### config.mk
export PLATFORM = asap7
export DESIGN_NAME = keypad_scan
export DESIGN_NICKNAME = d
export VERILOG_FILES = /design/src/rtl/keypad_scan.sv
export SDC_FILE = /design/constraint.sdc
export NUM_CORES = 1
export LEC_CHECK = 0
export ABC_AREA = 1
export BUFFER_PORTS_ARGS = -buffer_cell BUFx2_ASAP7_75t_R
export CORE_MARGIN = 1
export CORE_UTILIZATION = 55
export CORNER = WC
export DETAILED_ROUTE_END_ITERATION = 10
export GPL_TIMING_DRIVEN = 0
export PLACE_DENSITY = 0.83
export REMOVE_ABC_BUFFERS = 1
export SLEW_MARGIN = 20
export SYNTH_ARGS = -nofsm -noshare
export SYNTH_HDL_FRONTEND = slang
export SYNTH_SLANG_ARGS = --single-unit
### constraint.sdc
# times in ps, capacitances in fF
create_clock -name clk -period 910 [get_ports clk]
set_input_delay 91 -clock clk [delete_from_list [all_inputs] [get_ports clk]]
set_output_delay 91 -clock clk [all_outputs]
set_load 2 [all_outputs]
### src/rtl/keypad_scan.sv
// 4x3 keypad scanner: strobes one column low at a time, debounces whole-keypad
// frames and reports single-key presses, holds and multi-key presses.
module keypad_scan #(
    parameter int SETTLE    = 2,
    parameter int DEB_SCANS = 4
) (
    input  logic       clk,
    input  logic       rst,
    input  logic [3:0] key_row,
    output logic [2:0] key_col,
    output logic [3:0] key_code,
    output logic       key_valid,
    output logic       key_held,
    output logic       key_multi
);
    localparam int DW = (SETTLE > 1) ? $clog2(SETTLE) : 1;
    localparam int CW = $clog2(DEB_SCANS + 1);

    typedef enum logic [1:0] {R_NONE, R_KEY, R_MULTI} raw_t;
    typedef enum logic [1:0] {IDLE, HELD, MULTI} state_t;

    logic [3:0]       row_s1, row_s2;
    logic [1:0]       col_idx;
    logic [DW-1:0]    dwell;
    logic             strobe;
    logic [1:0]       samp_vld;
    logic [1:0][1:0]  samp_col;
    logic [1:0][3:0]  col_bits;
    logic [3:0]       cur_bits;
    logic             frame;

    raw_t             raw_kind, prev_kind;
    logic [3:0]       raw_code, prev_code;
    logic [CW-1:0]    stable_cnt;
    logic             same, accept;

    state_t           state, state_n;
    logic [3:0]       code_n;
    logic             valid_n;

    function automatic logic [3:0] key_lut(input int r, input int c);
        if (r == 3)
            return (c == 0) ? 4'hA : (c == 1) ? 4'h0 : 4'hB;
        return 4'(r * 3 + c + 1);
    endfunction

    always_comb begin
        case (col_idx)
            2'd0:    key_col = 3'b110;
            2'd1:    key_col = 3'b101;
            default: key_col = 3'b011;
        endcase
    end

    assign strobe = (dwell == DW'(SETTLE - 1));

    // The synchronizer delays rows by two clocks, so the sample strobe and
    // its column index are delayed by the same amount before storing.
    always_ff @(posedge clk) begin
        if (rst) begin
            row_s1   <= '1;
            row_s2   <= '1;
            col_idx  <= '0;
            dwell    <= '0;
            samp_vld <= '0;
            samp_col <= '0;
            col_bits <= '0;
        end else begin
            row_s1   <= key_row;
            row_s2   <= row_s1;
            samp_vld <= {samp_vld[0], strobe};
            samp_col <= {samp_col[0], col_idx};
            if (strobe) begin
                dwell   <= '0;
                col_idx <= (col_idx == 2'd2) ? 2'd0 : col_idx + 2'd1;
            end else begin
                dwell   <= dwell + DW'(1);
            end
            if (samp_vld[1] && samp_col[1] != 2'd2)
                col_bits[samp_col[1][0]] <= ~row_s2;
        end
    end

    assign cur_bits = ~row_s2;
    assign frame    = samp_vld[1] && (samp_col[1] == 2'd2);

    always_comb begin
        logic [3:0]  cnt;
        logic [11:0] all_bits;
        all_bits = {cur_bits, col_bits[1], col_bits[0]};
        cnt      = '0;
        raw_code = '0;
        for (int c = 0; c < 3; c++) begin
            for (int r = 0; r < 4; r++) begin
                if (all_bits[c*4 + r]) begin
                    cnt      = cnt + 4'd1;
                    raw_code = key_lut(r, c);
                end
            end
        end
        if (cnt == 4'd0)      raw_kind = R_NONE;
        else if (cnt == 4'd1) raw_kind = R_KEY;
        else                  raw_kind = R_MULTI;
    end

    assign same   = (raw_kind == prev_kind) && (raw_kind != R_KEY || raw_code == prev_code);
    assign accept = frame && same && (stable_cnt == CW'(DEB_SCANS - 1));

    always_ff @(posedge clk) begin
        if (rst) begin
            prev_kind  <= R_NONE;
            prev_code  <= '0;
            stable_cnt <= '0;
        end else if (frame) begin
            if (same) begin
                if (stable_cnt != CW'(DEB_SCANS))
                    stable_cnt <= stable_cnt + CW'(1);
            end else begin
                prev_kind  <= raw_kind;
                prev_code  <= raw_code;
                stable_cnt <= CW'(1);
            end
        end
    end

    always_ff @(posedge clk) begin
        if (rst) begin
            state     <= IDLE;
            key_code  <= '0;
            key_valid <= 1'b0;
        end else begin
            state     <= state_n;
            key_code  <= code_n;
            key_valid <= valid_n;
        end
    end

    // Only debounced frames move the FSM; a new key while held is ignored.
    always_comb begin
        state_n = state;
        code_n  = key_code;
        valid_n = 1'b0;
        if (accept) begin
            case (state)
                IDLE: begin
                    if (raw_kind == R_KEY) begin
                        state_n = HELD;
                        code_n  = raw_code;
                        valid_n = 1'b1;
                    end else if (raw_kind == R_MULTI) begin
                        state_n = MULTI;
                    end
                end
                HELD: begin
                    if (raw_kind == R_NONE)       state_n = IDLE;
                    else if (raw_kind == R_MULTI) state_n = MULTI;
                end
                MULTI: begin
                    if (raw_kind == R_NONE) state_n = IDLE;
                end
                default: state_n = IDLE;
            endcase
        end
    end

    assign key_held  = (state == HELD);
    assign key_multi = (state == MULTI);
endmodule
### asap7_excerpts/config.mk
# From asap7/config.mk (excerpt)
# The design's config.mk overrides what is set with ?=.
export DONT_USE_CELLS          = *x1p*_ASAP7* *xp*_ASAP7*
export DONT_USE_CELLS          += SDF* ICG*
export IO_PLACER_H             ?= M4
export IO_PLACER_V             ?= M5
export PLACE_DENSITY ?= 0.60
export MIN_ROUTING_LAYER       ?= M2
export MIN_CLK_ROUTING_LAYER   ?= M4
export MAX_ROUTING_LAYER       ?= M7
### asap7_excerpts/tech.lef
# From asap7/lef/asap7_tech_1x_201209.lef (excerpt)
LAYER M2
  TYPE ROUTING ;
  DIRECTION HORIZONTAL ;
  WIDTH 0.018 ;
  PITCH 0.045 0.036 ;
END M2
LAYER M3
  TYPE ROUTING ;
  DIRECTION VERTICAL ;
  PITCH 0.036 ;
  WIDTH 0.018 ;
END M3
LAYER M4
  TYPE ROUTING ;
  DIRECTION HORIZONTAL ;
  PITCH 0.048 ;
  WIDTH 0.024 ;
END M4
LAYER M5
  TYPE ROUTING ;
  DIRECTION VERTICAL ;
  PITCH 0.048 ;
  WIDTH 0.024 ;
END M5
LAYER M6
  TYPE ROUTING ;
  DIRECTION HORIZONTAL ;
  PITCH 0.064 ;
  WIDTH 0.032 ;
END M6
LAYER M7
  TYPE ROUTING ;
  DIRECTION VERTICAL ;
  PITCH 0.064 ;
  WIDTH 0.032 ;
  TYPE ROUTING ;
  DIRECTION VERTICAL ;
END M7
# From asap7/lef/asap7sc7p5t_28_R_1x_220121a.lef (excerpt)
SITE asap7sc7p5t
  CLASS CORE ;
  SIZE 0.054 BY 0.270 ;
END asap7sc7p5t
### asap7_excerpts/setRC.tcl
# From asap7/setRC.tcl (excerpt)
# kohm/um and fF/um, for estimates until the routed wires are extracted.
set_layer_rc -layer M2 -resistance 4.62311E-02 -capacitance 1.84542E-01
set_layer_rc -layer M3 -resistance 3.63251E-02 -capacitance 1.53955E-01
set_layer_rc -layer M4 -resistance 2.03083E-02 -capacitance 1.89434E-01
set_layer_rc -layer M5 -resistance 1.93005E-02 -capacitance 1.71593E-01
set_layer_rc -layer M6 -resistance 1.18619E-02 -capacitance 1.76146E-01
set_layer_rc -layer M7 -resistance 1.25311E-02 -capacitance 1.47030E-01
set_wire_rc -signal -resistance 3.23151E-02 -capacitance 1.73323E-01
set_wire_rc -clock -resistance 5.13971E-02 -capacitance 1.44549E-01
### asap7_excerpts/cells.lib
/* Excerpt of the cell library that the flow read, with its values unchanged. It holds, for a
   selection of cell families, the type with the most total area after synthesis of the first run.
   Some cells of the worst setup path after layout of the first run are included. Delay tables are
   given for some arcs of that path, cut to the rows and columns near its slews and loads. Units and
   nominal conditions, the same in each file, are given once. Other cells, attributes and tables are
   omitted. */
/* asap7/lib/NLDM/asap7sc7p5t_AO_RVT_SS_nldm_211120.lib.gz */
library (asap7sc7p5t_AO_RVT_SS_nldm_211120) {
  delay_model : table_lookup;
  capacitive_load_unit (1,ff);
  leakage_power_unit : "1pW";
  time_unit : "1ps";
  voltage_unit : "1V";
  nom_temperature : 100;
  nom_voltage : 0.63;
  operating_conditions (PVT_0P63V_100C) {
    process : 1;
    temperature : 100;
    voltage : 0.63;
  }
  lu_table_template (delay_template_7x7_x1) {
    variable_1 : input_net_transition;
    variable_2 : total_output_net_capacitance;
  }
  cell (AOI21x1_ASAP7_75t_R) {
    area : 0.11664;
    leakage_power () {
      value : 1808.77;
    }
    pin (Y) {
      direction : output;
      function : "(!A1 * !B) + (!A2 * !B)";
      timing () {
        related_pin : "A2";
        timing_sense : negative_unate;
        timing_type : combinational;
        cell_rise (delay_template_7x7_x1) {
          index_1 ("10, 20, 40, 80");
          index_2 ("2.88, 5.76");
          values ( \
            "30.0598, 48.3105", \
            "32.6812, 50.951", \
            "37.7186, 55.9967", \
            "46.445, 66.3129" \
          );
        }
      }
    }
    pin (A1) {
      direction : input;
      capacitance : 1.02945;
    }
    pin (A2) {
      direction : input;
      capacitance : 0.885352;
    }
    pin (B) {
      direction : input;
      capacitance : 1.06635;
    }
  }
}
/* asap7/lib/NLDM/asap7sc7p5t_INVBUF_RVT_SS_nldm_220122.lib.gz */
library (asap7sc7p5t_INVBUF_RVT_SS_nldm_211120) {
  lu_table_template (delay_template_7x7_x1) {
    variable_1 : input_net_transition;
    variable_2 : total_output_net_capacitance;
  }
  cell (INVx1_ASAP7_75t_R) {
    area : 0.04374;
    leakage_power () {
      value : 707.158;
    }
    pin (Y) {
      direction : output;
      function : "!A";
      timing () {
        related_pin : "A";
        timing_sense : negative_unate;
        timing_type : combinational;
        cell_fall (delay_template_7x7_x1) {
          index_1 ("10, 20, 40, 80");
          index_2 ("0.72, 1.44, 2.88");
          values ( \
            "10.0385, 13.475, 20.5114", \
            "13.3213, 17.2632, 24.2587", \
            "17.9629, 23.5335, 31.9242", \
            "24.2246, 32.2549, 44.0278" \
          );
        }
      }
    }
    pin (A) {
      direction : input;
      capacitance : 0.578766;
    }
  }
}
/* asap7/lib/NLDM/asap7sc7p5t_OA_RVT_SS_nldm_211120.lib.gz */
library (asap7sc7p5t_OA_RVT_SS_nldm_211120) {
  lu_table_template (delay_template_7x7_x1) {
    variable_1 : input_net_transition;
    variable_2 : total_output_net_capacitance;
  }
  cell (OAI21x1_ASAP7_75t_R) {
    area : 0.11664;
    leakage_power () {
      value : 1909.21;
    }
    pin (Y) {
      direction : output;
      function : "(!A1 * !A2) + (!B)";
      timing () {
        related_pin : "A2";
        timing_sense : negative_unate;
        timing_type : combinational;
        cell_fall (delay_template_7x7_x1) {
          index_1 ("10, 20, 40, 80");
          index_2 ("1.44, 2.88, 5.76");
          values ( \
            "15.5577, 21.8697, 34.47", \
            "18.25, 24.5321, 37.1609", \
            "22.7291, 29.7873, 42.5537", \
            "29.6402, 38.1555, 52.697" \
          );
        }
      }
    }
    pin (A1) {
      direction : input;
      capacitance : 1.02824;
    }
    pin (A2) {
      direction : input;
      capacitance : 0.874367;
    }
    pin (B) {
      direction : input;
      capacitance : 1.16756;
    }
  }
}
/* asap7/lib/NLDM/asap7sc7p5t_SEQ_RVT_SS_nldm_220123.lib */
library (asap7sc7p5t_SEQ_RVT_SS_nldm_220123) {
  cell (DFFHQNx1_ASAP7_75t_R) {
    area : 0.2916;
    leakage_power () {
      value : 3148.24;
    }
    pin (QN) {
      direction : output;
      function : "IQN";
    }
    pin (CLK) {
      direction : input;
      capacitance : 0.446638;
    }
    pin (D) {
      direction : input;
      capacitance : 0.524726;
    }
    ff (IQN,IQNN) {
      clocked_on : "CLK";
      next_state : "!D";
    }
  }
}
/* asap7/lib/NLDM/asap7sc7p5t_SIMPLE_RVT_SS_nldm_211120.lib.gz */
library (asap7sc7p5t_SIMPLE_RVT_SS_nldm_211120) {
  lu_table_template (delay_template_7x7_x1) {
    variable_1 : input_net_transition;
    variable_2 : total_output_net_capacitance;
  }
  cell (NAND2x1_ASAP7_75t_R) {
    area : 0.08748;
    leakage_power () {
      value : 1019.9;
    }
    pin (Y) {
      direction : output;
      function : "(!A) + (!B)";
    }
    pin (A) {
      direction : input;
      capacitance : 0.924899;
    }
    pin (B) {
      direction : input;
      capacitance : 0.924444;
    }
  }
  cell (NOR2x1_ASAP7_75t_R) {
    area : 0.08748;
    pin (Y) {
      direction : output;
      function : "(!A * !B)";
      timing () {
        related_pin : "B";
        timing_sense : negative_unate;
        timing_type : combinational;
        cell_rise (delay_template_7x7_x1) {
          index_1 ("40, 80, 160");
          index_2 ("0.72, 1.44, 2.88, 5.76");
          values ( \
            "20.4932, 26.8619, 36.9603, 55.316", \
            "25.4163, 33.7926, 47.462, 68.3238", \
            "30.898, 42.3245, 60.5409, 88.2329" \
          );
        }
      }
    }
    pin (A) {
      direction : input;
      capacitance : 0.940205;
    }
    pin (B) {
      direction : input;
      capacitance : 0.955654;
    }
  }
}
==> Yosys cells after proc, flatten, opt, wreduce, memory -nomap -nowiden <==
Cells that the tools add are included.
{ "op_classes": {"shift": 0, "mux": 38, "magnitude_cmp": 2, "eq_ne": 16, "bitwise": 4, "mul": 0, "div_mod_pow": 0, "n_reduce_logical": 17, "add_sub_neg": 14} }
{ "op_table": {"columns": ["operator", "count"], "rows": [
  ["2-to-1 mux 4 bit", 23],
  ["adder 4 x 1 -> 4 bit (second input constant)", 11],
  ["2-to-1 mux 2 bit", 7],
  ["bitwise mux 8 bit", 1],
  ["equality test 2 bit (second input constant)", 4],
  ["equality test 2 x 1 -> 1 bit (second input constant)", 3],
  ["logical AND 1 bit", 6],
  ["logical NOT 2 bit", 3],
  ["2-to-1 mux 3 bit", 2],
  ["inequality test 2 x 1 -> 1 bit (second input constant)", 3],
  ["one-hot mux 2 bit (3 select lines)", 1],
  ["one-hot mux 3 bit (2 select lines)", 1],
  ["AND reduction 2 bit", 3],
  ["demux 4 bit (select 1 bit)", 1],
  ["equality test 4 x 1 -> 1 bit (second input constant)", 1],
  ["equality test 4 bit", 1],
  ["logical NOT 4 bit", 1],
  ["NOT 4 bit", 1],
  ["adder 3 x 1 -> 3 bit (second input constant)", 1],
  ["equality test 3 x 2 -> 1 bit (second input constant)", 1],
  ["inequality test 3 bit (second input constant)", 1],
  ["NOT 1 bit", 3],
  ["AND reduction 3 bit", 1],
  ["OR reduction 3 bit", 1],
  ["9 further kinds", 10]
]} }
{ "word_totals": {"memories": 0, "input_bits": 6, "wordCells": 106, "register_bits": 41, "latch_bits": 0, "ramBits": 0, "rom_bits": 0} }

==> Depth between registers and ports, before layout <==
Gate-level depths: netlist of the first run.
{ "depth": {"word_depth": 33, "depth_mapped": 26} }

==> Worst setup path after synthesis of the first run <==
Ideal clock, no wire load.
{ "synth_timing": {"kind": "register to register", "from": "register col_bits[2] (netlist bit)", "to": "register key_code[0]", "path_buffers": 0, "arrival_ps": 868.6, "stages_incl_launch_ff": 24, "setup_slack_ps": 11.4, "setup_time_ps": 30.0, "path_cell_list": "DFFHQNx1 > INVx2 > OAI21x1 > NAND3x1 > AOI21x1 > OAI21x1 > INVx2 > OAI21x1 > AOI21x1 > NOR3x1 > NOR2x1 > FAx1 > INVx1 > AOI22x1 > OAI21x1 > AOI21x1 > INVx1 > AOI21x1 > NAND3x1 > NAND2x2 > NOR2x2 > NAND3x2 > OAI21x1 > NOR2x2"} }
{ "synth_between": {"elab_chain_cells": 28} }
{ "synth_lines": {"columns": ["element", "line", "source"], "rows": [
  ["start: declaration", "28", "logic [1:0][3:0] col_bits;"],
  ["start signal: indexed assignment", "80", "col_bits[samp_col[1][0]] <= ~row_s2;"],
  ["2-to-1 mux 4 bit", "95", "if (all_bits[c*4 + r]) begin"],
  ["adder 4 x 1 -> 4 bit", "96", "cnt = cnt + 4'd1;"],
  ["2-to-1 mux 4 bit", "95", null],
  ["adder 4 x 1 -> 4 bit", "96", null],
  ["2-to-1 mux 4 bit", "95", null],
  ["adder 4 x 1 -> 4 bit", "96", null],
  ["2-to-1 mux 4 bit", "95", null],
  ["adder 4 x 1 -> 4 bit", "96", null],
  ["[11 not listed]", null, null],
  ["equality test 4 x 1 -> 1 bit", "102", "else if (cnt == 4'd1) raw_kind = R_KEY;"],
  ["2-to-1 mux 2 bit", "102", null],
  ["2-to-1 mux 2 bit", "101", "if (cnt == 4'd0) raw_kind = R_NONE;"],
  ["inequality test 2 x 1 -> 1 bit", "106", "assign same = (raw_kind == prev_kind) && (raw_kind != R_KEY || raw_code == prev_code);"],
  ["logical OR 1 bit", "106", null],
  ["logical AND 1 bit", "106", null],
  ["logical AND 1 bit (2 in series)", "107", "assign accept = frame && same && (stable_cnt == CW'(DEB_SCANS - 1));"],
  ["AND reduction 3 bit (no line)", null, null],
  ["end signal: assignment", "133", "key_code <= code_n;"],
  ["end: declaration", "11", "output logic [3:0] key_code,"]
]} }
Several ways; a longest one is shown, not always the timed one.
A chain may end at the register's enable or synchronous reset.

==> Worst setup path after layout of the first run <==
{ "layout_timing": {"from": "register col_bits[1] (netlist bit)", "to": "register key_code[0]"} }
{ "layout_between": {"elab_chain_cells": 30} }
{ "layout_lines": {"columns": ["element", "line"], "rows": [
  ["2-to-1 mux 4 bit", "95"],
  ["adder 4 x 1 -> 4 bit", "96"],
  ["2-to-1 mux 4 bit", "95"],
  ["adder 4 x 1 -> 4 bit", "96"],
  ["2-to-1 mux 4 bit", "95"],
  ["adder 4 x 1 -> 4 bit", "96"],
  ["2-to-1 mux 4 bit", "95"],
  ["adder 4 x 1 -> 4 bit", "96"],
  ["[13 not listed]", null],
  ["equality test 4 x 1 -> 1 bit", "102"],
  ["2-to-1 mux 2 bit", "102"],
  ["2-to-1 mux 2 bit", "101"],
  ["inequality test 2 x 1 -> 1 bit", "106"],
  ["logical OR 1 bit", "106"],
  ["logical AND 1 bit", "106"],
  ["logical AND 1 bit (2 in series)", "107"],
  ["AND reduction 3 bit (no line)", null]
]} }
Several ways; a longest one is shown, not always the timed one.

==> Use of the excerpt's cells after synthesis of the first run <==
{ "synth_cell_usage": {"columns": ["lib_cell", "count", "total_area_um2"], "rows": [
  ["DFFHQNx1", 41, 11.956],
  ["OAI21x1", 26, 3.033],
  ["AOI21x1", 24, 2.799],
  ["NAND2x1", 22, 1.925],
  ["INVx1", 42, 1.837],
  ["NOR2x1", 17, 1.487],
  ["other types (27)", 127, 14.886],
  ["all cells", 299, 37.923]
]} }

==> Worst setup path after layout of the first run, arc by arc <==
With extracted wires. A load is pins plus wire; the timer also models wire resistance, so a delay can differ from the table's value at that load.
{ "layout_path_start": {"kind": "register to register", "launch_clk_at_ps": 81.3} }
{ "layout_path_arcs": {"columns": ["lib_cell", "arc", "edges", "input_wire_delay_ps", "input_transition_ps", "fanout", "output_load_fF", "arc_delay_ps", "out_arrival_ps"], "rows": [
  ["DFFHQNx2", "CLK to QN", "rise to fall", 0.0, 59.4, 6, 7.75, 136.3, 217.6],
  ["AND2x4", "A to Y", "fall to fall", 0.9, 76.4, 1, 0.99, 48.7, 267.2],
  ["OAI21x1", "A2 to Y", "fall to rise", 0.1, 13.0, 3, 4.73, 42.6, 309.9],
  ["NAND3x2", "A to Y", "rise to fall", 0.1, 80.9, 2, 2.33, 26.7, 336.8],
  ["AOI21x1", "A2 to Y", "fall to rise", 0.2, 32.7, 3, 3.49, 39.6, 376.5],
  ["OAI21x1", "A1 to Y", "rise to fall", 0.2, 72.9, 3, 3.45, 38.7, 415.4],
  ["INVx2", "A to Y", "fall to rise", 0.3, 60.8, 3, 2.85, 30.3, 446.1],
  ["OAI21x1", "A1 to Y", "rise to fall", 0.3, 36.3, 1, 1.10, 19.4, 465.8],
  ["AOI21x1", "A1 to Y", "fall to rise", 0.1, 42.1, 2, 2.14, 32.3, 498.2],
  ["NOR3x1", "B to Y", "rise to fall", 0.2, 48.0, 2, 1.56, 33.5, 531.9],
  ["NOR2x1", "B to Y", "fall to rise", 0.1, 40.6, 1, 1.82, 29.6, 561.5],
  ["FAx1", "CI to SN", "rise to rise", 0.3, 38.7, 1, 0.67, 59.3, 621.1],
  ["INVx1", "A to Y", "rise to fall", 0.0, 65.2, 2, 1.59, 30.1, 651.2],
  ["AOI22x1", "A1 to Y", "fall to rise", 0.1, 32.0, 1, 1.24, 28.9, 680.2],
  ["OAI21x1", "B to Y", "rise to fall", 0.1, 44.6, 1, 1.17, 24.8, 705.1],
  ["AOI21x1", "B to Y", "fall to rise", 0.1, 25.9, 2, 1.28, 24.9, 730.1],
  ["INVx1", "A to Y", "rise to fall", 0.1, 32.6, 1, 1.14, 19.1, 749.3],
  ["AOI21x1", "B to Y", "fall to rise", 0.1, 19.7, 4, 3.91, 39.8, 789.3],
  ["NAND3x1", "C to Y", "rise to fall", 0.3, 66.8, 1, 1.88, 29.2, 818.7],
  ["NAND2x2", "A to Y", "fall to rise", 0.2, 30.0, 3, 3.63, 31.0, 849.9],
  ["NOR2x2", "B to Y", "rise to fall", 0.5, 38.7, 3, 4.35, 29.6, 880.0],
  ["NAND3x2", "A to Y", "fall to rise", 0.2, 33.5, 2, 2.40, 27.6, 907.9],
  ["BUFx6f", "A to Y", "rise to rise", 0.2, 40.1, 5, 5.69, 35.7, 943.8],
  ["OAI21x1", "A2 to Y", "rise to fall", 1.6, 21.6, 1, 1.98, 20.9, 966.2],
  ["NOR2x2", "B to Y", "fall to rise", 0.1, 67.8, 1, 0.73, 20.3, 986.7]
]} }
{ "layout_path_end": {"arrival_ps": 986.7, "required_ps": 969.8, "setup_slack_ps": -16.9} }

==> results of run 1 <==
[layout make-up]
type	count	area [um2]
fillers	357	25.34
multi-input cells	188	21.61
flip-flops and latches	41	11.98
repair buffers	41	3.485
inverters	47	2.143
well taps	60	1.750
clock buffers	6	0.4374
clock inverters	2	0.1750
[stage by stage]
stage / instance area, um2 / setup TNS [ps] / hold slack, ps / total power, uW / instances
floorplan: 35.50 / -416.9 / 67.36 / 62.59 / 276
global placement: 38.35 / -1248 / 67.44 / 64.82 / 351
detailed placement: 38.35 / -1483 / 67.69 / 65.17 / 351
CTS: 41.26 / -136.2 / 31.76 / 87.67 / 382
global route: 41.58 / -955.4 / 23.83 / 90.76 / 385
finish: 41.58 / -158.2 / 33.47 / 87.92 / 385
[state kept, by name (all words and copies together) (netlist names)]
| name | flops |
|---|---|
| key_code | 4 |
| row_s2 | 4 |
| state | 2 |
| samp_vld | 2 |
| prev_kind | 2 |
| stable_cnt | 3 |
| dwell | 1 |
| col_idx | 2 |
| key_valid | 1 |
| samp_col | 4 |
| col_bits | 8 |
| row_s1 | 4 |
| prev_code | 4 |
[cell usage in the layout, fill, tap and decap left out, drive strengths merged, types with 4 or more instances in the layout]
cell	count
BUF	47
NAND3	10
NOR2	24
NOR3	5
OR3	4
OAI21	26
AND3	9
AND2	13
DFFHQN	41
AOI21	24
XOR2	5
OA211	9
OA21	6
OR2	4
XNOR2	6
AO21	14
INV	49
NAND2	24
[worst register-to-register path, stage by stage, from the launching register on]
cell and delay (ps):
DFFHQNx2 136, AND2x4 50, OAI21x1 43, NAND3x2 27
AOI21x1 40, OAI21x1 39, INVx2 31, OAI21x1 20
AOI21x1 32, NOR3x1 34, NOR2x1 30, FAx1 60
INVx1 30, AOI22x1 29, OAI21x1 25, AOI21x1 25
INVx1 19, AOI21x1 40, NAND3x1 29, NAND2x2 31
NOR2x2 30, NAND3x2 28, BUFx6f 36, OAI21x1 22
NOR2x2 20
[kinds of logic after synthesis]
logic type,synth area share
AOI/OAI and AO/OA,0.2407
xor gates and xnor gates,0.04729
buffers and inverters,0.1200
DFF,0.3153
and+or+nand+nor,0.2714
adders and majority gates,0.005383
[synthesized netlist by cell type (2+ instances only)]
cell type / instances / area [um2]
BUFx3: 2 / 0.1750
NAND2x1: 22 / 1.925
OA211x2: 9 / 1.050
BUFx6f: 4 / 0.5832
BUFx12f: 2 / 0.5249
XOR2x2: 4 / 0.6415
BUFx2: 14 / 1.021
NOR2x2: 7 / 1.021
OAI21x1: 26 / 3.033
INVx1: 42 / 1.837
INVx2: 5 / 0.2916
NOR3x1: 5 / 0.8019
NAND3x1: 9 / 1.443
AO22x1: 2 / 0.2624
OA21x2: 6 / 0.6124
AND3x1: 9 / 0.7873
AND2x2: 8 / 0.6998
AOI21x1: 24 / 2.799
AND2x4: 5 / 0.7290
NOR2x1: 17 / 1.487
OR3x1: 4 / 0.3499
AO21x1: 14 / 1.225
OR2x2: 4 / 0.3499
XNOR2x2: 5 / 0.8019
NAND2x2: 2 / 0.2916
DFFHQNx1: 41 / 11.96
[power by group through the flow]
| stage | registers (uW) | clock network [uW] | logic [uW] |
|---|---|---|---|
| 2_1_floorplan | 46.0 | 0 | 16.6 |
| 3_3_place_gp | 46.0 | 0 | 18.8 |
| 3_5_place_dp | 46.1 | 0 | 19.1 |
| 4_1_cts | 44.2 | 20.7 | 22.8 |
| 5_1_grt | 44.4 | 21.9 | 24.5 |
| 6_report | 44.2 | 20.3 | 23.3 |
[repair_timing]
item | CTS | global route
pin swaps | 19 | 11
resized for setup | 6 | 3
endpoints found under the setup margin | 16 | 16
setup buffers | 23 | 3
[worst min path at each step]
stage / startpoint / end / cells past startpoint
final: key_row[3] / row_s1[3]$_SDFF_PP1_ / 2
after global placement: row_s1[1]$_SDFF_PP1_ / row_s2[1]$_SDFF_PP1_ / 1
after global routing: key_row[0] / row_s1[0]$_SDFF_PP1_ / 2
after detailed placement: row_s1[0]$_SDFF_PP1_ / row_s2[0]$_SDFF_PP1_ / 1
after CTS: key_row[0] / row_s1[0]$_SDFF_PP1_ / 2
after floorplan: row_s1[0]$_SDFF_PP1_ / row_s2[0]$_SDFF_PP1_ / 1
[layer usage]
metal | part of all wire | track usage | vias to the layer above
M5 | 0.013 | 0.01402 | 0
M7 | 0 | 0 | -
M3 | 0.53 | 0.1444 | 85
M6 | 0 | 0 | 0
M2 | 0.38 | 0.1360 | 1300
M1 | - | - | 993
M4 | 0.070 | 0.01909 | 12
==> impl_metrics.toml, run 1 <==
[die]
num_io_pins = 16
die_area_um2 = 106.2
dieWidth_um = 10.30
num_rows = 30
fp.coreArea_um2 = 66.92
start_util = 0.5667
dieHeight_um = 10.30

[drt]
route.m3.wl_um = 287
wl_m4_um = 38
num_vias = 2390
ant_nets = 0
routedWlPerCell_um = 1.405
wirelength_m2_um = 208
drt-pass1-iter-count = 2
vias_per_cell = 6.208
drc = 0
routed_wl_um = 541
drtIter0Drc = 31

[run_status]
status = "finished, violations left"
violations = "negative setup slack"

[clock_tree]
cts_inserted_buffers = 5
clk_path_buf_depth = 2
clock_latency_ps = 82
path_clk_slew_ps = 60
hold_buffers = 0
tritoncts = "built"
clockRootBuffer = "BUFx2"
cts.sinks = 41
htreeDepth = 2

[sta]
timing.final.ws_setup_ps = -16.92
skew_ps = 7.446
fmax_ghz = 1.079
maxSlewViolCount = 0
hold_violations = 0
setup_violations = 14
tightestPinTransition_ps = 238.5
rsz0062_at_grt = "true"
fin_crit_ps = 926.9
slew_headroom = 0.2548
min_period_over_period = 1.019

[placed_design]
gp_congestion = 0.5374
hpwl_um = 405.2
pre_cts_ws_ps = -128.3
portBuffers = 15

[worst_setup_path]
critPathMaxFanout = 6
startpoint = "col_bits[1]$_SDFFE_PP0P_"
r2r_end = "key_code[0]$_SDFFE_PP0P_"
path_buf_inv = 4
reg2reg_depth = 24
max_stage_delay_ps = 136
crit_top_cell = "OAI21x1"
arrival_ps = 987
r2r_start = "col_bits[1]$_SDFFE_PP0P_"
path_cells = "AND2x4 -> OAI21x1 -> NAND3x2 -> AOI21x1 -> OAI21x1 -> INVx2 -> OAI21x1 -> AOI21x1 -> NOR3x1 -> NOR2x1 -> FAx1 -> INVx1 -> AOI22x1 -> OAI21x1 -> AOI21x1 -> INVx1 -> AOI21x1 -> NAND3x1 -> NAND2x2 -> NOR2x2 -> NAND3x2 -> BUFx6f -> OAI21x1 -> NOR2x2"
crit_required_ps = 970
crit_slowest_cell = "DFFHQNx2"
rrSetupSlack_ps = -17
cp-end-kind = "register"
crit_family = "compound AO/OA/AOI/OAI gates"
startpoint_type = "register"
critPathKind = "register to register"
crit_path_end = "key_code[0]$_SDFFE_PP0P_"
crit_cells = 24

[global_route]
grt_max_degree = 24
grt_usage = 0.06532
grt_pass1_wl_um = 947
grt_pass1_vias = 2299
grt-ovfl-total = 0

[yosys]
syn_inst = 299
synth_area_um2 = 37.92
ys_async_sr_fraction = 0
avgSynthCellArea_um2 = 0.1268
synth_warnings = 1
ys_seq_area_frac = 0.3153
ys_ff_latch = 41
synth_ff_type = "DFFHQNx1"
yosysUniqueCellTypes = 33

[job]
cap_violations = 0

[power_and_ir_drop]
power_density_mw_per_mm2 = 2114
p_comb_frac = 0.266
leakage_uw = 0.5492
internal_power_uw = 59.44
p_switching_uw = 27.94
power_frac_seq = 0.503
p_sw_frac = 0.3177
pwr-share-clk = 0.231
vdd.ir_drop.worst_mv = 0.5776

[final_layout]
layout-area-overhead-vs-synth_pct = 9.649
fin_util = 0.6214
final_net_count = 331
drive_gt1_frac = 0.3354
antenna_cells = 0

[min_path]
min_path_type = "input pin to register"
Note: power is estimated with default switching activity, not from simulation.
==> inputs of run 2 (changes only) <==
--- a/config.mk
+++ b/config.mk
@@ -14,6 +14,7 @@
 export GPL_TIMING_DRIVEN = 0
 export PLACE_DENSITY = 0.83
 export REMOVE_ABC_BUFFERS = 1
+export SKIP_LAST_GASP = 1
 export SLEW_MARGIN = 20
 export SYNTH_ARGS = -nofsm -noshare
 export SYNTH_HDL_FRONTEND = slang
==> run 2 against run 1 <==
  * The flow still finishes with violations (negative setup slack)
  * Sequential power is essentially flat
  * Register-to-register slack is essentially flat
  * Worst setup slack lost 0.23 ps
  * Utilization is the same
==> impl_metrics.toml, run 2 (synthesis gave the netlist of run 1 again) <==
[clock_tree]
clockRootBuffer = "BUFx2"
tritoncts = "built"
htreeDepth = 2
hold_buffers = 0
cts.sinks = 41
cts_inserted_buffers = 5
path_clk_slew_ps = 61
clk_path_buf_depth = 2
clock_latency_ps = 82

[min_path]
hold_depth = 2
min_from = "key_row[0]"
min_path_type = "input pin to register"
holdPathEnd = "row_s1[0]$_SDFF_PP1_"

[final_layout]
top_register = "col_bits"
drive_gt1_frac = 0.3354
layout-area-overhead-vs-synth_pct = 9.649
final_cell_area_um2 = 41.58
mostFrequentLayoutCell = "INVx1"
fillerInstances = 357
final_net_count = 331
largest_reg_flops = 8
final_cell_count_no_fill = 385
final_cell_mix = "INVx1, DFFHQNx1, BUFx2"
antenna_cells = 0

[drt]
route.m3.wl_um = 291
vias_per_cell = 6.229
drc = 0
routed_wl_um = 541
ant_nets = 0
drtIter0Drc = 29
wl_m4_um = 35
routedWlPerCell_um = 1.405
num_vias = 2398
drt-pass1-iter-count = 3
wirelength_m2_um = 207

[sta]
fin_setup_tns_ps = -161.1
hold_violations = 0
skew_ps = 8.326
tightestPinTransition_ps = 240.1
fmax_ghz = 1.079
min_period_over_period = 1.019
fin_crit_ps = 927.1
rsz0062_at_grt = "true"
timing.final.ws_setup_ps = -17.15
maxSlewViolCount = 0
slew_headroom = 0.2497
setup_violations = 14
holdWs_ps = 33.15

[worst_setup_path]
critPathMaxFanout = 6
path_cells = "AND2x4 -> OAI21x1 -> NAND3x2 -> AOI21x1 -> OAI21x1 -> INVx2 -> OAI21x1 -> AOI21x1 -> NOR3x1 -> NOR2x1 -> FAx1 -> INVx1 -> AOI22x1 -> OAI21x1 -> AOI21x1 -> INVx1 -> AOI21x1 -> NAND3x1 -> NAND2x2 -> NOR2x2 -> NAND3x2 -> BUFx6f -> OAI21x1 -> NOR2x2"
arrival_ps = 987
cp-end-kind = "register"
startpoint_type = "register"
r2r_start = "col_bits[1]$_SDFFE_PP0P_"
r2r_end = "key_code[0]$_SDFFE_PP0P_"
crit_required_ps = 970
reg2reg_depth = 24
crit_slowest_cell = "DFFHQNx2"
max_stage_delay_ps = 137
critPathKind = "register to register"
crit_top_cell = "OAI21x1"
rrSetupSlack_ps = -17

[placed_design]
portBuffers = 15
gp_congestion = 0.5374
dp.cells = 351
hpwl_um = 405.2
dpl_cell_area_um2 = 38.35

[run_status]
violations = "negative setup slack"
status = "finished, violations left"

[job]
cap_violations = 0

[die]
fp.coreArea_um2 = 66.92
start_util = 0.5667
num_rows = 30
dieHeight_um = 10.30
dieWidth_um = 10.30
die_area_um2 = 106.2
num_io_pins = 16

[global_route]
grt_pass1_wl_um = 945
grt_pass1_vias = 2302
grt_usage = 0.06518
grt-ovfl-total = 0
grt_max_degree = 24

[power_and_ir_drop]
leakage_uw = 0.5492
power_uw = 88.05
power_density_mw_per_mm2 = 2117
vdd.ir_drop.worst_mv = 0.5834
run 2: cell counts in the layout (fill, tap and decap cells not counted):
Identical to the previous run, type by type.
run 2: routing by layer:
metal	vias up	GRT usage	share of wire
M7	-	0	0
M6	0	0	0
M5	0	0.01402	0.011
M4	10	0.01909	0.065
M3	88	0.1441	0.54
M2	1307	0.1357	0.38
M1	993	-	-
run 2: critical path: cells and delay by family, from the launching register on:
family | cells | cell delay (ps)
buf+inv | 4 | 115
simple gates | 9 | 276
compound gates | 10 | 312
fa+ha+maj | 1 | 60
flops | 1 | 137
run 2: final cells by class:
cell class / count / area (um2) / area share
Tap cell: 60 / 1.750 / 0.04208
Clock inverter: 2 / 0.1750 / 0.004208
Clock buffer: 6 / 0.4374 / 0.01052
Timing Repair Buffer: 41 / 3.485 / 0.08380
Sequential cell: 41 / 11.98 / 0.2882
Multi-Input combinational cell: 188 / 21.61 / 0.5196
Inverter: 47 / 2.143 / 0.05154
run 2: how the worst max path moves through the flow:
stage	start	to
6_report	col_bits[1]$_SDFFE_PP0P_	key_code[0]$_SDFFE_PP0P_
2_1_floorplan	col_bits[1]$_SDFFE_PP0P_	stable_cnt[1]$_SDFFE_PP0P_
5_1_grt	col_bits[1]$_SDFFE_PP0P_	key_code[0]$_SDFFE_PP0P_
4_1_cts	col_bits[1]$_SDFFE_PP0P_	key_code[0]$_SDFFE_PP0P_
3_3_place_gp	col_bits[1]$_SDFFE_PP0P_	stable_cnt[1]$_SDFFE_PP0P_
3_5_place_dp	col_bits[1]$_SDFFE_PP0P_	stable_cnt[1]$_SDFFE_PP0P_
run 2: power by group:
| group | internal [uW] | switching, uW | total [uW] |
|---|---|---|---|
| clock network | 6.26 | 14.2 | 20.5 |
| registers | 42.9 | 1.26 | 44.2 |
| logic | 10.3 | 12.6 | 23.3 |
run 2: metrics by stage:
| stage | setup WS (ps) | util |
|---|---|---|
| floorplan | -49.88 | - |
| global placement | -113.4 | 0.5730 |
| detailed placement | -128.3 | 0.5730 |
| CTS | -16.43 | 0.6157 |
| global route | -71.16 | 0.6214 |
| finish | -17.15 | 0.6214 |
run 2: repair_timing:
| action | CTS | global route |
|---|---|---|
| resized for setup | 5 | 4 |
| setup buffers | 23 | 3 |
| pin swaps | 19 | 11 |
| endpoints found under the setup margin | 16 | 16 |
| hold endpoints to repair | 0 | 0 |
==> inputs of run 3 (changes only) <==
--- a/config.mk
+++ b/config.mk
@@ -5,7 +5,6 @@
 export SDC_FILE = /design/constraint.sdc
 export NUM_CORES = 1
 export LEC_CHECK = 0
-export ABC_AREA = 1
 export BUFFER_PORTS_ARGS = -buffer_cell BUFx2_ASAP7_75t_R
 export CORE_MARGIN = 1
 export CORE_UTILIZATION = 55
==> run 3 against run 2 <==
  * The flow now finishes without violations
  * Clock-buffer cell count did not move
  * Synthesized cell count fell by 1.0%
  * Via count fell by 3.6%
  * Die area fell by 3.7%
  * Clock skew fell by 0.36 ps
  * First-iteration DRC count rose to 2.9 times the previous value
  * Largest cell class unchanged
  * Worst setup slack improved by 55 ps
  * Sequential cell count did not move
  * Register-to-register slack improved by 55 ps
  * Global-route usage rose by 0.076 points
  * Critical endpoint unchanged
  * Area after synthesis fell by 4.6%
  * Sequential share of layout area rose by 3.1 points
==> impl_metrics.toml, run 3 <==
[die]
fp.coreArea_um2 = 63.00
dieHeight_um = 10.11
die_area_um2 = 102.2
dieWidth_um = 10.11
num_rows = 29
start_util = 0.5744
num_io_pins = 16

[final_layout]
final_cell_mix = "DFFHQNx1, NAND2x1, BUFx2"
largest_reg_flops = 8
drive_gt1_frac = 0.3636
top_register = "col_bits"
mostFrequentLayoutCell = "DFFHQNx1"
antenna_cells = 0
final_cell_area_um2 = 37.63
layout-area-overhead-vs-synth_pct = 3.988
final_net_count = 303

[drt]
drt-pass1-iter-count = 4
drtIter0Drc = 85
routed_wl_um = 519
drc = 0
route.m3.wl_um = 267
wirelength_m2_um = 205
wl_m4_um = 39
ant_nets = 0
vias_per_cell = 6.510
routedWlPerCell_um = 1.462
num_vias = 2311

[global_route]
grt_pass1_vias = 2174
grt_max_degree = 29
grt_pass1_wl_um = 890
grt-ovfl-total = 0
grt_usage = 0.06595

[placed_design]
dpl_cell_area_um2 = 36.23
portBuffers = 15
pre_cts_ws_ps = -36.41
gp_congestion = 0.5379
hpwl_um = 385.6

[worst_setup_path]
startpoint_type = "register"
rrSetupSlack_ps = 38
critPathKind = "register to register"
critPathMaxFanout = 6
cp-end-kind = "register"
crit_required_ps = 991
arrival_ps = 953

[clock_tree]
cts_inserted_buffers = 5
tritoncts = "built"
clock_latency_ps = 81
hold_buffers = 0
path_clk_slew_ps = 60
clk_path_buf_depth = 2
clockRootBuffer = "BUFx2"
htreeDepth = 2
cts.sinks = 41

[yosys]
synth_top_area_frac = 0.3304
avgSynthCellArea_um2 = 0.1223
synthTopCellsByArea = "DFFHQNx1, NAND2x1, OA211x2"
ys_ff_latch = 41
synth_ff_type = "DFFHQNx1"
ys_seq_area_frac = 0.3304
synth_warnings = 1
yosysUniqueCellTypes = 35
syn_inst = 296
yosysMostFrequentCell = "DFFHQNx1"
synth_area_um2 = 36.19
yosysTopAreaCell = "DFFHQNx1"
netlist_top_cells_count = "DFFHQNx1, NAND2x1, INVx1, NOR2x1, OA211x2"
ys_async_sr_fraction = 0

[run_status]
status = "completed"

[sta]
skew_ps = 7.969
fmax_ghz = 1.147
maxSlewViolCount = 0
min_period_over_period = 0.9582
fin_setup_tns_ps = 0
timing.final.ws_setup_ps = 38.05
fin_crit_ps = 872.0
hold_violations = 0
holdWs_ps = 33.80
rsz0062_at_grt = "false"
tightestPinTransition_ps = 155.8
slew_headroom = 0.5130
setup_violations = 0

[power_and_ir_drop]
leakage_uw = 0.4764
power_uw = 83.07
power_density_mw_per_mm2 = 2208
vdd.ir_drop.worst_mv = 0.5958

[min_path]
min_path_type = "input pin to register"

[job]
cap_violations = 0
==> run 3: changes by cell type after synthesis, sizes merged, moves of 6 or more <==
cell	before	now
OA21	6	14
OAI21	26	3
XNOR2	6	12
NAND3	10	4
BUF	23	32
AND4	0	10
AOI21	24	4
NAND2	24	32
OR3	4	12
INV	47	30
OA211	9	22
==> run 3: critical path, cell delays in order (launching register included) <==
cell      delay, ps
DFFHQNx2        124
XNOR2x1          46
XNOR2x1          38
XNOR2x1          48
XNOR2x2          57
XNOR2x2          58
FAx1             89
NAND2x1          56
AND4x1           54
OA211x2          40
AO32x1           35
AND2x2           32
NAND3x1          22
AO21x1           49
OR4x1            79
AO21x1           42
==> run 3: metal layers <==
metal  share of wire  vias to the layer above  global-route usage
M1                 -                      976                   -
M6                 0                        0                   0
M5             0.012                        0             0.01564
M2              0.39                     1223              0.1395
M7                 0                        -                   0
M3              0.51                      101              0.1391
M4             0.075                       11             0.02474
==> run 3: logic make-up (layout without fill, tap and decap cells) <==
group | count (synthesis) | in the layout | synth area share
DFF | 41 | 41 | 0.3304
and+or+nand+nor | 115 | 115 | 0.2981
adders and majority gates | 2 | 2 | 0.009267
AOI/OAI and AO/OA | 64 | 64 | 0.1954
xor gates and xnor gates | 12 | 12 | 0.05439
buffers and inverters | 62 | 63 | 0.1124
==> run 3: what timing repair did <==
action / CTS / global route
endpoints found under the hold margin: 0 / 0
endpoints found under the setup margin: 14 / 11
gates resized for setup: 1 / 3
setup buffers: 1 / 9
pin swaps: 0 / 1
==> run 3: cell type report <==
cell class                 instances  area [um2]
clock buffer                       6      0.4374
clock inverter                     2      0.1750
fill                             323       25.37
inverter                          30       1.327
multi-input combinational        193       20.16
sequential                        41       12.01
tap                               58       1.691
timing repair buffer              25       1.823
==> run 3: worst paths after layout <==
path	to	from	cells past startpoint
worst max register to register	key_code[0]$_SDFFE_PP0P_	col_bits[4]$_SDFFE_PP0P_	15
worst min register to register	row_s2[2]$_SDFF_PP1_	row_s1[2]$_SDFF_PP1_	1
worst max-delay path	key_code[0]$_SDFFE_PP0P_	col_bits[4]$_SDFFE_PP0P_	15
worst min-delay path	row_s1[3]$_SDFF_PP1_	key_row[3]	2
==> run 3: per-stage QoR <==
stage               utilization  std cells
CTS                      0.5862        346
detailed placement       0.5751        337
global placement         0.5749        337
floorplan                     -        264
finish                   0.5973        355
global route             0.5973        355
==> run 3: power by group <==
part	leakage (uW)	internal, uW	switching [uW]	total [uW]
logic	0.355	8.84	9.20	18.4
clock network	0.00849	6.26	14.0	20.2
registers	0.113	42.8	1.54	44.5
total	0.476	57.9	24.7	83.1
